<file path="src/rtl/uart_baud_gen.sv">
// Baud-rate tick generator: programmable integer divisor with a fractional
// accumulator, plus an oversampling phase counter that produces sample,
// mid-bit and bit ticks as single-cycle enables for the UART datapaths.
module uart_baud_gen #(
  parameter int unsigned CNT_W       = 16,
  parameter int unsigned FRAC_W      = 4,
  parameter int unsigned OVERSAMPLE  = 16,
  parameter int unsigned DEFAULT_DIV = 3,
  localparam int unsigned PH_W       = $clog2(OVERSAMPLE),
  localparam int unsigned CW1        = CNT_W + 1
) (
  input  logic              clk,
  input  logic              async_nreset,
  input  logic              enable,
  input  logic              clear,
  input  logic [CNT_W-1:0]  div_int,
  input  logic [FRAC_W-1:0] div_frac,
  input  logic              div_load,
  output logic              sample_tick,
  output logic              mid_tick,
  output logic              bit_tick,
  output logic [PH_W-1:0]   phase
);

  // Counting state
  logic [CW1-1:0]    cnt_q, cnt_d;
  logic [PH_W-1:0]   phase_q, phase_d;
  logic [FRAC_W-1:0] acc_q, acc_d;
  logic              ext_q, ext_d;

  // Active and pending divisor
  logic [CNT_W-1:0]  div_q, div_d;
  logic [FRAC_W-1:0] frac_q, frac_d;
  logic [CNT_W-1:0]  pend_div_q, pend_div_d;
  logic [FRAC_W-1:0] pend_frac_q, pend_frac_d;
  logic              pend_q, pend_d;

  logic [CW1-1:0]    period_end;
  logic [FRAC_W:0]   acc_sum;
  logic              run;
  logic              tick;

  // Counter is one bit wider than the divisor so D = max with ext = 1 fits.
  assign period_end = {1'b0, div_q} + {{CNT_W{1'b0}}, ext_q};
  assign run        = enable & ~clear;
  assign tick       = run & (cnt_q == period_end);
  assign acc_sum    = {1'b0, acc_q} + {1'b0, frac_q};

  // Next-state for counter, phase and fractional accumulator
  always_comb begin
    cnt_d   = cnt_q;
    phase_d = phase_q;
    acc_d   = acc_q;
    ext_d   = ext_q;
    if (clear) begin
      cnt_d   = '0;
      phase_d = '0;
      acc_d   = '0;
      ext_d   = 1'b0;
    end else if (enable) begin
      if (tick) begin
        cnt_d   = '0;
        phase_d = phase_q + PH_W'(1);
        // Carry out of the accumulator stretches the following period by one.
        acc_d   = acc_sum[FRAC_W-1:0];
        ext_d   = acc_sum[FRAC_W];
      end else begin
        cnt_d   = cnt_q + CW1'(1);
      end
    end
  end

  // Next-state for active/pending divisor: changes land only at a period
  // boundary, while idle, or under clear, so cnt never overshoots while running.
  always_comb begin
    div_d       = div_q;
    frac_d      = frac_q;
    pend_div_d  = pend_div_q;
    pend_frac_d = pend_frac_q;
    pend_d      = pend_q;
    if (div_load && (!enable || clear || tick)) begin
      div_d  = div_int;
      frac_d = div_frac;
      pend_d = 1'b0;
    end else if (div_load) begin
      pend_div_d  = div_int;
      pend_frac_d = div_frac;
      pend_d      = 1'b1;
    end else if (pend_q && (clear || tick)) begin
      div_d  = pend_div_q;
      frac_d = pend_frac_q;
      pend_d = 1'b0;
    end
  end

  // State registers
  always_ff @(posedge clk or negedge async_nreset) begin
    if (!async_nreset) begin
      cnt_q       <= '0;
      phase_q     <= '0;
      acc_q       <= '0;
      ext_q       <= 1'b0;
      div_q       <= CNT_W'(DEFAULT_DIV);
      frac_q      <= '0;
      pend_div_q  <= '0;
      pend_frac_q <= '0;
      pend_q      <= 1'b0;
    end else begin
      cnt_q       <= cnt_d;
      phase_q     <= phase_d;
      acc_q       <= acc_d;
      ext_q       <= ext_d;
      div_q       <= div_d;
      frac_q      <= frac_d;
      pend_div_q  <= pend_div_d;
      pend_frac_q <= pend_frac_d;
      pend_q      <= pend_d;
    end
  end

  // Tick decodes straight from registered state, no added latency
  always_comb begin
    sample_tick = tick;
    mid_tick    = tick & (phase_q == PH_W'(OVERSAMPLE / 2 - 1));
    bit_tick    = tick & (phase_q == PH_W'(OVERSAMPLE - 1));
    phase       = phase_q;
  end

  a_mid_bit_exclusive : assert property (@(posedge clk) disable iff (!async_nreset)
    !(mid_tick && bit_tick));
  a_sub_ticks_on_sample : assert property (@(posedge clk) disable iff (!async_nreset)
    (mid_tick || bit_tick) |-> sample_tick);

endmodule

</file>
<file path="config.mk">
export PLATFORM = ihp-sg13g2
export DESIGN_NAME = uart_baud_gen
export DESIGN_NICKNAME = d
export VERILOG_FILES = /design/src/rtl/uart_baud_gen.sv
export SDC_FILE = /design/constraint.sdc
export NUM_CORES = 1
export LEC_CHECK = 0
export ABC_AREA = 1
export BUFFER_PORTS_ARGS = -buffer_cell sg13g2_buf_4
export CAP_MARGIN = 30
export CORE_UTILIZATION = 30
export CTS_CLUSTER_DIAMETER = 100
export CTS_CLUSTER_SIZE = 6
export DETAILED_ROUTE_END_ITERATION = 16
export SETUP_SLACK_MARGIN = 0.3
export SYNTH_ARGS = -nofsm -noshare
export SYNTH_HDL_FRONTEND = slang
export SYNTH_SLANG_ARGS = --single-unit
</file>
<file path="constraint.sdc">
create_clock -name clk -period 4.6 [get_ports clk]
set_input_delay 0.23 -clock clk [delete_from_list [all_inputs] [get_ports clk]]
set_output_delay 0.23 -clock clk [all_outputs]
set_load 0.1 [all_outputs]
</file>
# After elaboration in Yosys (flattened, before gate mapping)
# Cells that the tools add are included.
# word_totals
regBits	67
in_bits	25
out_inout_bits	7
elab_cells	57
# classes
add_sub_neg	4
eq_ne	4
mux	21
bitwise_logic	6
n_reduce_logical	13
# op_table
op	n
$mux 17	3
$mux 16	3
$mux 4	9
$add 16x1->17	1
$add 17x1->17 const B	1
$eq 17x17->1	1
$mux 1	6
$reduce_and 2->1	3
$reduce_bool 2->1	3
$add 4x4->5	1
$add 4x1->4 const B	1
$and 1x1->1	4
$eq 4x3->1 const B	1
$eq 4x4->1 const B	1
$logic_or 1x1->1	3
$reduce_bool 3->1	1
$logic_and 1x1->1	2
$ne 2x1->1 const B	1
$not 1->1	2
$logic_not 1->1	1

# Longest topological paths before layout
# Gate-level depths: netlist of the first run.
# logic_depth
word_depth	8
mapped_depth	26

# Worst setup path before layout of the first run
# Ideal clock, no wire load.
# synth_path
path_type	flip-flop to output port
start	reg ext_q
end	out bit_tick
arrival_ns	2.675
t_required_ns	4.370
slack_ns	1.695
stages_incl_launch_ff	19
n_path_buf	2
cell_sequence	dfrbpq_1 -> inv_4 -> nor3_2 -> nand4_1 -> buf_4 -> nor3_2 -> nand4_1 -> nor3_2 -> nand4_1 -> nand2_2 -> inv_1 -> nor2_1 -> nand2_1 -> nor3_1 -> buf_2 -> nand2_1 -> nor2b_2 -> nand2_1 -> nor2_1
# synth_via
elab_chain_len	4
# synth_lines
element	line	source
from (decl)	29	logic ext_q, ext_d;
from (signal assigned)	112	ext_q <= ext_d;
$add 16x1->17	44	assign period_end = {1'b0, div_q} + {{CNT_W{1'b0}}, ext_q};
$eq 17x17->1	46	assign tick = run & (cnt_q == period_end);
$and 1x1->1	46	
named net sample_tick	19	output logic sample_tick,
$and 1x1->1	125	bit_tick = tick & (phase_q == PH_W'(OVERSAMPLE - 1));
to (decl)	21	output logic bit_tick,
# The timed path passes the listed nets, and every way through them passes these cells.

# Final worst setup path of the first run
# layout_path
start	reg ext_q
end	reg pend_div_q[13]
# layout_via
elab_chain_len	7
# layout_lines
element	line	source
$add 16x1->17	44	
$eq 17x17->1	46	
$and 1x1->1	46	
$logic_or 1x1->1	81	if (div_load && (!enable || clear || tick)) begin
$logic_and 1x1->1	81	
$not 1->1 (no line)	n/a	
$reduce_and 2->1 (no line)	n/a	
to (signal assigned)	115	pend_div_q <= pend_div_d;
to (decl)	34	logic [CNT_W-1:0] pend_div_q, pend_div_d;
# No other way between the ends.
# A chain may end at the register's enable or synchronous reset.

==> results.cfg, run 1 <==
[final_layout]
nFillCells = 1565
drive_gt1_frac = 0.180
final_core_util = 0.350
multiInputGateArea_mm2 = 0.00348
fin_nets = 592
seqCellArea_mm2 = 0.00328
syn_to_final_growth_pct = 15.1
diodes = 0

[cts]
cts_sinks = 67
clockRootBuffer = buf_8
clockBufferDepth = 2
cts_tree = done
cts_setup_buffers = 0
h-tree-depth = 4
ctsResizeCount = 0
clk_pin_slew_worst_paths_ns = 0.03
numCtsBuffers = 17
clk_latency_ns = 0.29
cts_hold_buf = 0

[synth]
synth_cell_types = 28
yosysWarnings = 1
yosysMostFrequentCell = nand2_1
synth-seq-cells = 67
synth_top_area_frac = 0.445
ys_top_cells_by_count = nand2_1, dfrbpq_1, inv_1, nand2_2, nor2_1
synthFlopType = dfrbpq_1
netlist_area_mm2 = 0.00738
syn_avg_cell_area_um2 = 14.4
syn_nets = 537
ys_seq_area_frac = 0.445
synthCells = 512
yosys-top-cells-area = dfrbpq_1, nand2_1, nand2_2
yosys.area.top_type = dfrbpq_1

[grt]
grt_use_total = 0.0479
grt_pass1_vias = 3465
grt_start_max_net_pins = 17
overflow = 0
antenna_found_initial = 0
grt_pass1_wl_um = 20400

[timing]
slew-limit-headroom = 0.881
setup_viol = 0
grt_setup_unrepaired = no
fanout_violations = 1
fmax_mhz = 316
hold_viol_final = 0
worstMarginPinSlew_ns = 0.297
tns_ns = 0
min_period_over_period = 0.687
min_period_ns = 3.16
slew_viol_final = 0
clock-skew-final_ns = 0.0123

[place]
place_congestion = 0.474
dpl.hpwl_um = 9720
port_buffers = 31

[routing]
wl_metal3_um = 5540
wl_metal2_um = 6610
metal4_length_um = 182
drt-pass1-iter-count = 4
ant_nets = 0
drc = 0
dr.max_layer_used = Metal4
routed_via_density = 5.71
routed_wl_um = 12300
wl_per_cell_um = 21.3
vias = 3299
drtIter0Drc = 161

[pwr]
p_leak_nw = 1040
power_density_mw_per_mm2 = 218
peakVddDrop_uv = 3670

[hold_path]
hold_path_depth = 2
hp-class = input port to register
min_to = phase[3]
hold_start = clear

[outcome]
status = finished, violations left
violations = max-fanout violations

[critical_path]
rr_startpoint = ext_q
worst_ep_required_time_ns = 4.77
cp.arrival_ns = 3.33
critPathMaxFanout = 8
r2r-end = pend_div_q[13]
r2r_cells = 16
end_kind = register
crit_type = register to register
startpoint_type = register
r2r_setup_slack_ns = 1.44

[floorplan]
chipWidth_um = 192
die-area_mm2 = 0.0368
start_util = 0.304
num_rows = 41
core_mm2 = 0.0243
ios = 32
tap_cells = 0
die_y_um = 192

[flow_run]
max_cap_violations = 0
==> area by class of cell <==
class	count	area share
sequential	67	0.387
inverter	49	0.0321
multi-input combinational	375	0.410
clock buffer	17	0.0882
timing repair buffer	57	0.0752
clock inverter	13	0.00833
==> cells in the final DEF (no fill, tap or decap) <==
cell type | Yosys | final
nand2_1 | 124 | 124
nor3_1 | 27 | 27
o21ai_1 | 14 | 14
inv_4 | 1 | 1
a21oi_1 | 13 | 13
mux2_1 | 18 | 18
buf_1 | 7 | 26
nor2_2 | 2 | 2
nand2_2 | 47 | 47
xnor2_1 | 8 | 8
nand2b_1 | 5 | 5
or2_1 | 1 | 1
buf_16 | 1 | 16
xor2_1 | 7 | 7
nor2_1 | 47 | 47
nor3_2 | 4 | 4
nand3b_1 | 1 | 1
nor2b_2 | 1 | 1
nand4_1 | 6 | 6
nand3_1 | 43 | 43
inv_1 | 48 | 61
a21oi_2 | 1 | 1
dfrbpq_1 | 67 | 67
buf_8 | 8 | 1
and2_1 | 2 | 2
nor2b_1 | 4 | 4
buf_4 | 3 | 31
==> worst max path at each step <==
| stage | slack (ns) | startpoint | cells after the start | endpoint |
|---|---|---|---|---|
| after floorplan | 1.69 | ext_q | 18 | bit_tick |
| after global placement | 1.68 | ext_q | 17 | pend_div_q[9] |
| after detailed placement | 1.45 | ext_q | 16 | pend_div_q[11] |
| after CTS | 1.42 | ext_q | 17 | mid_tick |
| after global routing | 1.08 | ext_q | 17 | mid_tick |
| final | 1.44 | ext_q | 16 | pend_div_q[13] |
==> critical path, stage by stage (launching register included) <==
cell      delay, ns
dfrbpq_1       0.21
inv_4          0.04
nor3_2         0.13
nand4_1        0.30
nor3_2         0.17
nand4_1        0.20
nor3_2         0.19
nand3_1        0.26
nor3_2         0.17
xnor2_1        0.10
nand3_1        0.13
nand2_2        0.15
nor2_2         0.14
buf_1          0.20
buf_1          0.21
buf_1          0.24
mux2_1         0.21
==> power breakdown <==
part	switching, mW	internal [mW]	total, mW
Clock	0.221	0.528	0.750
Combinational	0.102	0.0854	0.188
Sequential	0.0372	0.880	0.917
Total	0.360	1.49	1.85
==> layer usage <==
metal | global-route usage | vias up
Metal1 | - | 1799
Metal2 | 0.115 | 1454
Metal3 | 0.0792 | 46
Metal4 | 0.000485 | 0
Metal5 | 0 | -
==> through the flow <==
stage	cells	setup slack, ns	power [mW]	instance area [um^2]	hold WS, ns
after global routing	578	1.08	1.92	8490	0.0708
after CTS	578	1.42	1.87	8490	0.0801
after detailed placement	548	1.45	1.11	7670	0.280
final	578	1.44	1.85	8490	0.0940
after floorplan	512	1.69	1.06	7380	0.266
after global placement	548	1.68	1.10	7670	0.276
==> registers in the layout, indices dropped and copies added (netlist names) <==
| signal | flops |
|---|---|
| acc_q | 4 |
| cnt_q | 17 |
| div_q | 16 |
| ext_q | 1 |
| frac_q | 4 |
| pend_div_q | 16 |
| pend_frac_q | 4 |
| pend_q | 1 |
| phase | 4 |
==> logic make-up (layout without fill, tap and decap cells) <==
kind of cell / count (synthesis) / in the layout / share of synthesized area
simple gates: 314 / 314 / 0.362
buf+inv: 70 / 136 / 0.0838
xor+xnor: 15 / 15 / 0.0295
mux: 18 / 18 / 0.0443
flops: 67 / 67 / 0.445
compound gates: 28 / 28 / 0.0352
Power figures use the tool's default switching activity.
==> run 2, diff against run 1 <==
--- a/config.mk
+++ b/config.mk
@@ -5,7 +5,7 @@
 export SDC_FILE = /design/constraint.sdc
 export NUM_CORES = 1
 export LEC_CHECK = 0
-export ABC_AREA = 1
+export ABC_AREA = 0
 export BUFFER_PORTS_ARGS = -buffer_cell sg13g2_buf_4
 export CAP_MARGIN = 30
 export CORE_UTILIZATION = 30
==> constraint.sdc (replaced) <==
create_clock -name clk -period 2.9 [get_ports clk]
set_input_delay 0.145 -clock clk [delete_from_list [all_inputs] [get_ports clk]]
set_output_delay 0.145 -clock clk [all_outputs]
set_load 0.1 [all_outputs]
==> run 2 against run 1 <==
Net effect: the flow still finishes with violations (max-fanout violations); critical path depth fell by 7; clock power rose by 57%; final area fell by 3.0%; total power rose by 63%; combinational power rose by 78%; flip-flop and latch count did not move; clock skew fell by 0.0044 ns; wire length fell by 5.1%; register-to-register slack got worse by 0.85 ns; cell count fell by 22%; synthesized cell count fell by 25%; worst hold slack got worse by 0.054 ns.
==> results.cfg, run 2 <==
[floorplan]
chipWidth_um = 187
die-area_mm2 = 0.0350
core_mm2 = 0.0224
tap_cells = 0
ios = 32
die_y_um = 187
num_rows = 39
start_util = 0.310

[cts]
numCtsBuffers = 17
clockRootBuffer = buf_8
clk_pin_slew_worst_paths_ns = 0.03
ctsResizeCount = 0
clk_latency_ns = 0.30
clockBufferDepth = 2
h-tree-depth = 4
cts_tree = done
cts_sinks = 67

[routing]
drt-pass1-iter-count = 5
routed_wl_um = 11700
wl_metal3_um = 5350
wl_per_cell_um = 25.8
vias = 2914
drc = 0
drtIter0Drc = 115
routed_via_density = 6.43
metal4_length_um = 310
wl_metal2_um = 6040
ant_nets = 0
dr.max_layer_used = Metal4

[critical_path]
cp_cell_sequence = nand2b_1, nor3_1, nand2_1, a221oi_1, nand2_1, nor4_2, nand4_1, nor2_1, buf_4
cpMaxStageDelayCell = nor4_2
worst_ep_required_time_ns = 2.76
critPathMaxFanout = 6
cp.arrival_ns = 2.20
crit_type = register to primary output
cpMostUsedCell = nand2_1
end_kind = primary output
slowest_delay_ns = 0.27
startpoint_type = register

[place]
pre_cts_ws_ns = 0.324
port_buffers = 31
place_congestion = 0.471
dpl.hpwl_um = 9060
placed_area_mm2 = 0.00738

[outcome]
status = finished, violations left
violations = max-fanout violations

[synth]
synth_cell_types = 32
synth_comb_area_leader = simple AND/OR/NAND/NOR gates
synth_compound_area_frac = 0.0490
yosys.area_share.simple = 0.192
synth_top_area_frac = 0.474
synthFlopType = dfrbpq_1
synth.area.mux_share = 0.170
yosysMostFrequentCell = dfrbpq_1
yosysWarnings = 1
synth-xor-area-share = 0.0650
yosys-top-cells-area = dfrbpq_1, mux2_1, nor2_1
syn_avg_cell_area_um2 = 18.1
synthCells = 382
yosys.area.top_type = dfrbpq_1
netlist_area_mm2 = 0.00693
ys_top_cells_by_count = dfrbpq_1, mux2_1, nor2_1, inv_1, xnor2_1
synth-seq-cells = 67
syn_nets = 407
ys_seq_area_frac = 0.474

[timing]
min_period_ns = 2.34
hold_viol_final = 0
fanout_violations = 1
worst_slack_ns = 0.556
hold_ws_ns = 0.0405
grt_setup_unrepaired = no
slew-limit-headroom = 0.814
slew_viol_final = 0
tns_ns = 0
worstMarginPinSlew_ns = 0.468
fmax_mhz = 427
min_period_over_period = 0.808
setup_viol = 0
clock-skew-final_ns = 0.00794

[final_layout]
fin_nets = 467
top_regs = cnt_q x17, div_q x16, pend_div_q x16
drive_gt1_frac = 0.126
stdcell_area_mm2 = 0.00824
largest_reg_flops = 17
diodes = 0
final_common_cell = dfrbpq_1
top_register = cnt_q
most-common-layout-cells = dfrbpq_1, mux2_1, nor2_1
syn_to_final_growth_pct = 18.9

[grt]
grt_pass1_wl_um = 18900
grt_use_total = 0.0479
antenna_found_initial = 0
grt_pass1_vias = 2998
overflow = 0
grt_start_max_net_pins = 17

[pwr]
p_leak_nw = 942
peakVddDrop_uv = 4350
power_density_mw_per_mm2 = 366

[hold_path]
hp-class = input port to register

[flow_run]
max_cap_violations = 0
-- run 2: cell count changes in the layout (fill, tap and decap cells not counted), sizes merged, moves of 11 or more --
cell   change
inv       -30
nor3      -20
nand2    -153
mux2      +47
nand3     -29
xnor2     +11
-- run 2: power by group --
part | total [mW] | internal, mW | switching, mW
Clock | 1.18 | 0.838 | 0.343
Sequential | 1.50 | 1.42 | 0.0847
Combinational | 0.334 | 0.194 | 0.140
Total | 3.02 | 2.45 | 0.568
-- run 2: per-layer routing --
layer	vias to the layer above	track usage
Metal2	1342	0.121
Metal5	-	0
Metal4	0	0
Metal1	1510	-
Metal3	62	0.0755
-- run 2: timing repair --
item | in CTS | in global routing
endpoints found under the hold margin | 2 | 0
setup endpoints to repair | 0 | 20
setup buffers | 0 | 3
hold buffers | 1 | 0
-- run 2: final timing paths --
path / from / to / slack (ns) / cells past startpoint
max in group asynchronous: async_nreset / pend_div_q[1] / 2.07 / 4
min: div_int[8] / pend_div_q[8] / 0.04 / 2
max reg2reg: div_q[6] / div_q[7] / 0.59 / 10
min reg2reg: pend_div_q[8] / pend_div_q[8] / 0.32 / 1
min in group asynchronous: async_nreset / cnt_q[16] / 0.05 / 1
max: ext_q / bit_tick / 0.56 / 9
-- run 2: cell families (layout without fill, tap and decap cells) --
logic type | after synthesis | count (layout)
multiplexers | 65 | 65
XOR/XNOR | 31 | 31
AO/OA/AOI/OAI | 34 | 34
AND/OR/NAND/NOR | 143 | 143
buffers and inverters | 42 | 113
flip-flops | 67 | 67
-- run 2: critical path, delay by kind of cell (launching register included) --
kind	cells	cell delay [ns]
compound gates	1	0.20
buf+inv	1	0.19
flops	1	0.23
simple gates	7	1.25
-- run 2: stage by stage --
stage	std cells	total power [mW]	utilization
6_report	453	3.02	0.368
5_1_grt	453	3.12	0.368
4_1_cts	450	3.03	0.367
3_5_place_dp	419	1.84	0.330
3_3_place_gp	419	1.83	0.330
2_1_floorplan	382	1.76	-
-- run 2: final cells by class --
| class | count | area [um^2] |
|---|---|---|
| clock inverters | 13 | 70.8 |
| fillers | 1376 | 14100 |
| flip-flops and latches | 67 | 3280 |
| repair buffers | 64 | 720 |
| clock buffers | 17 | 749 |
| inverters | 19 | 103 |
| multi-input cells | 273 | 3310 |
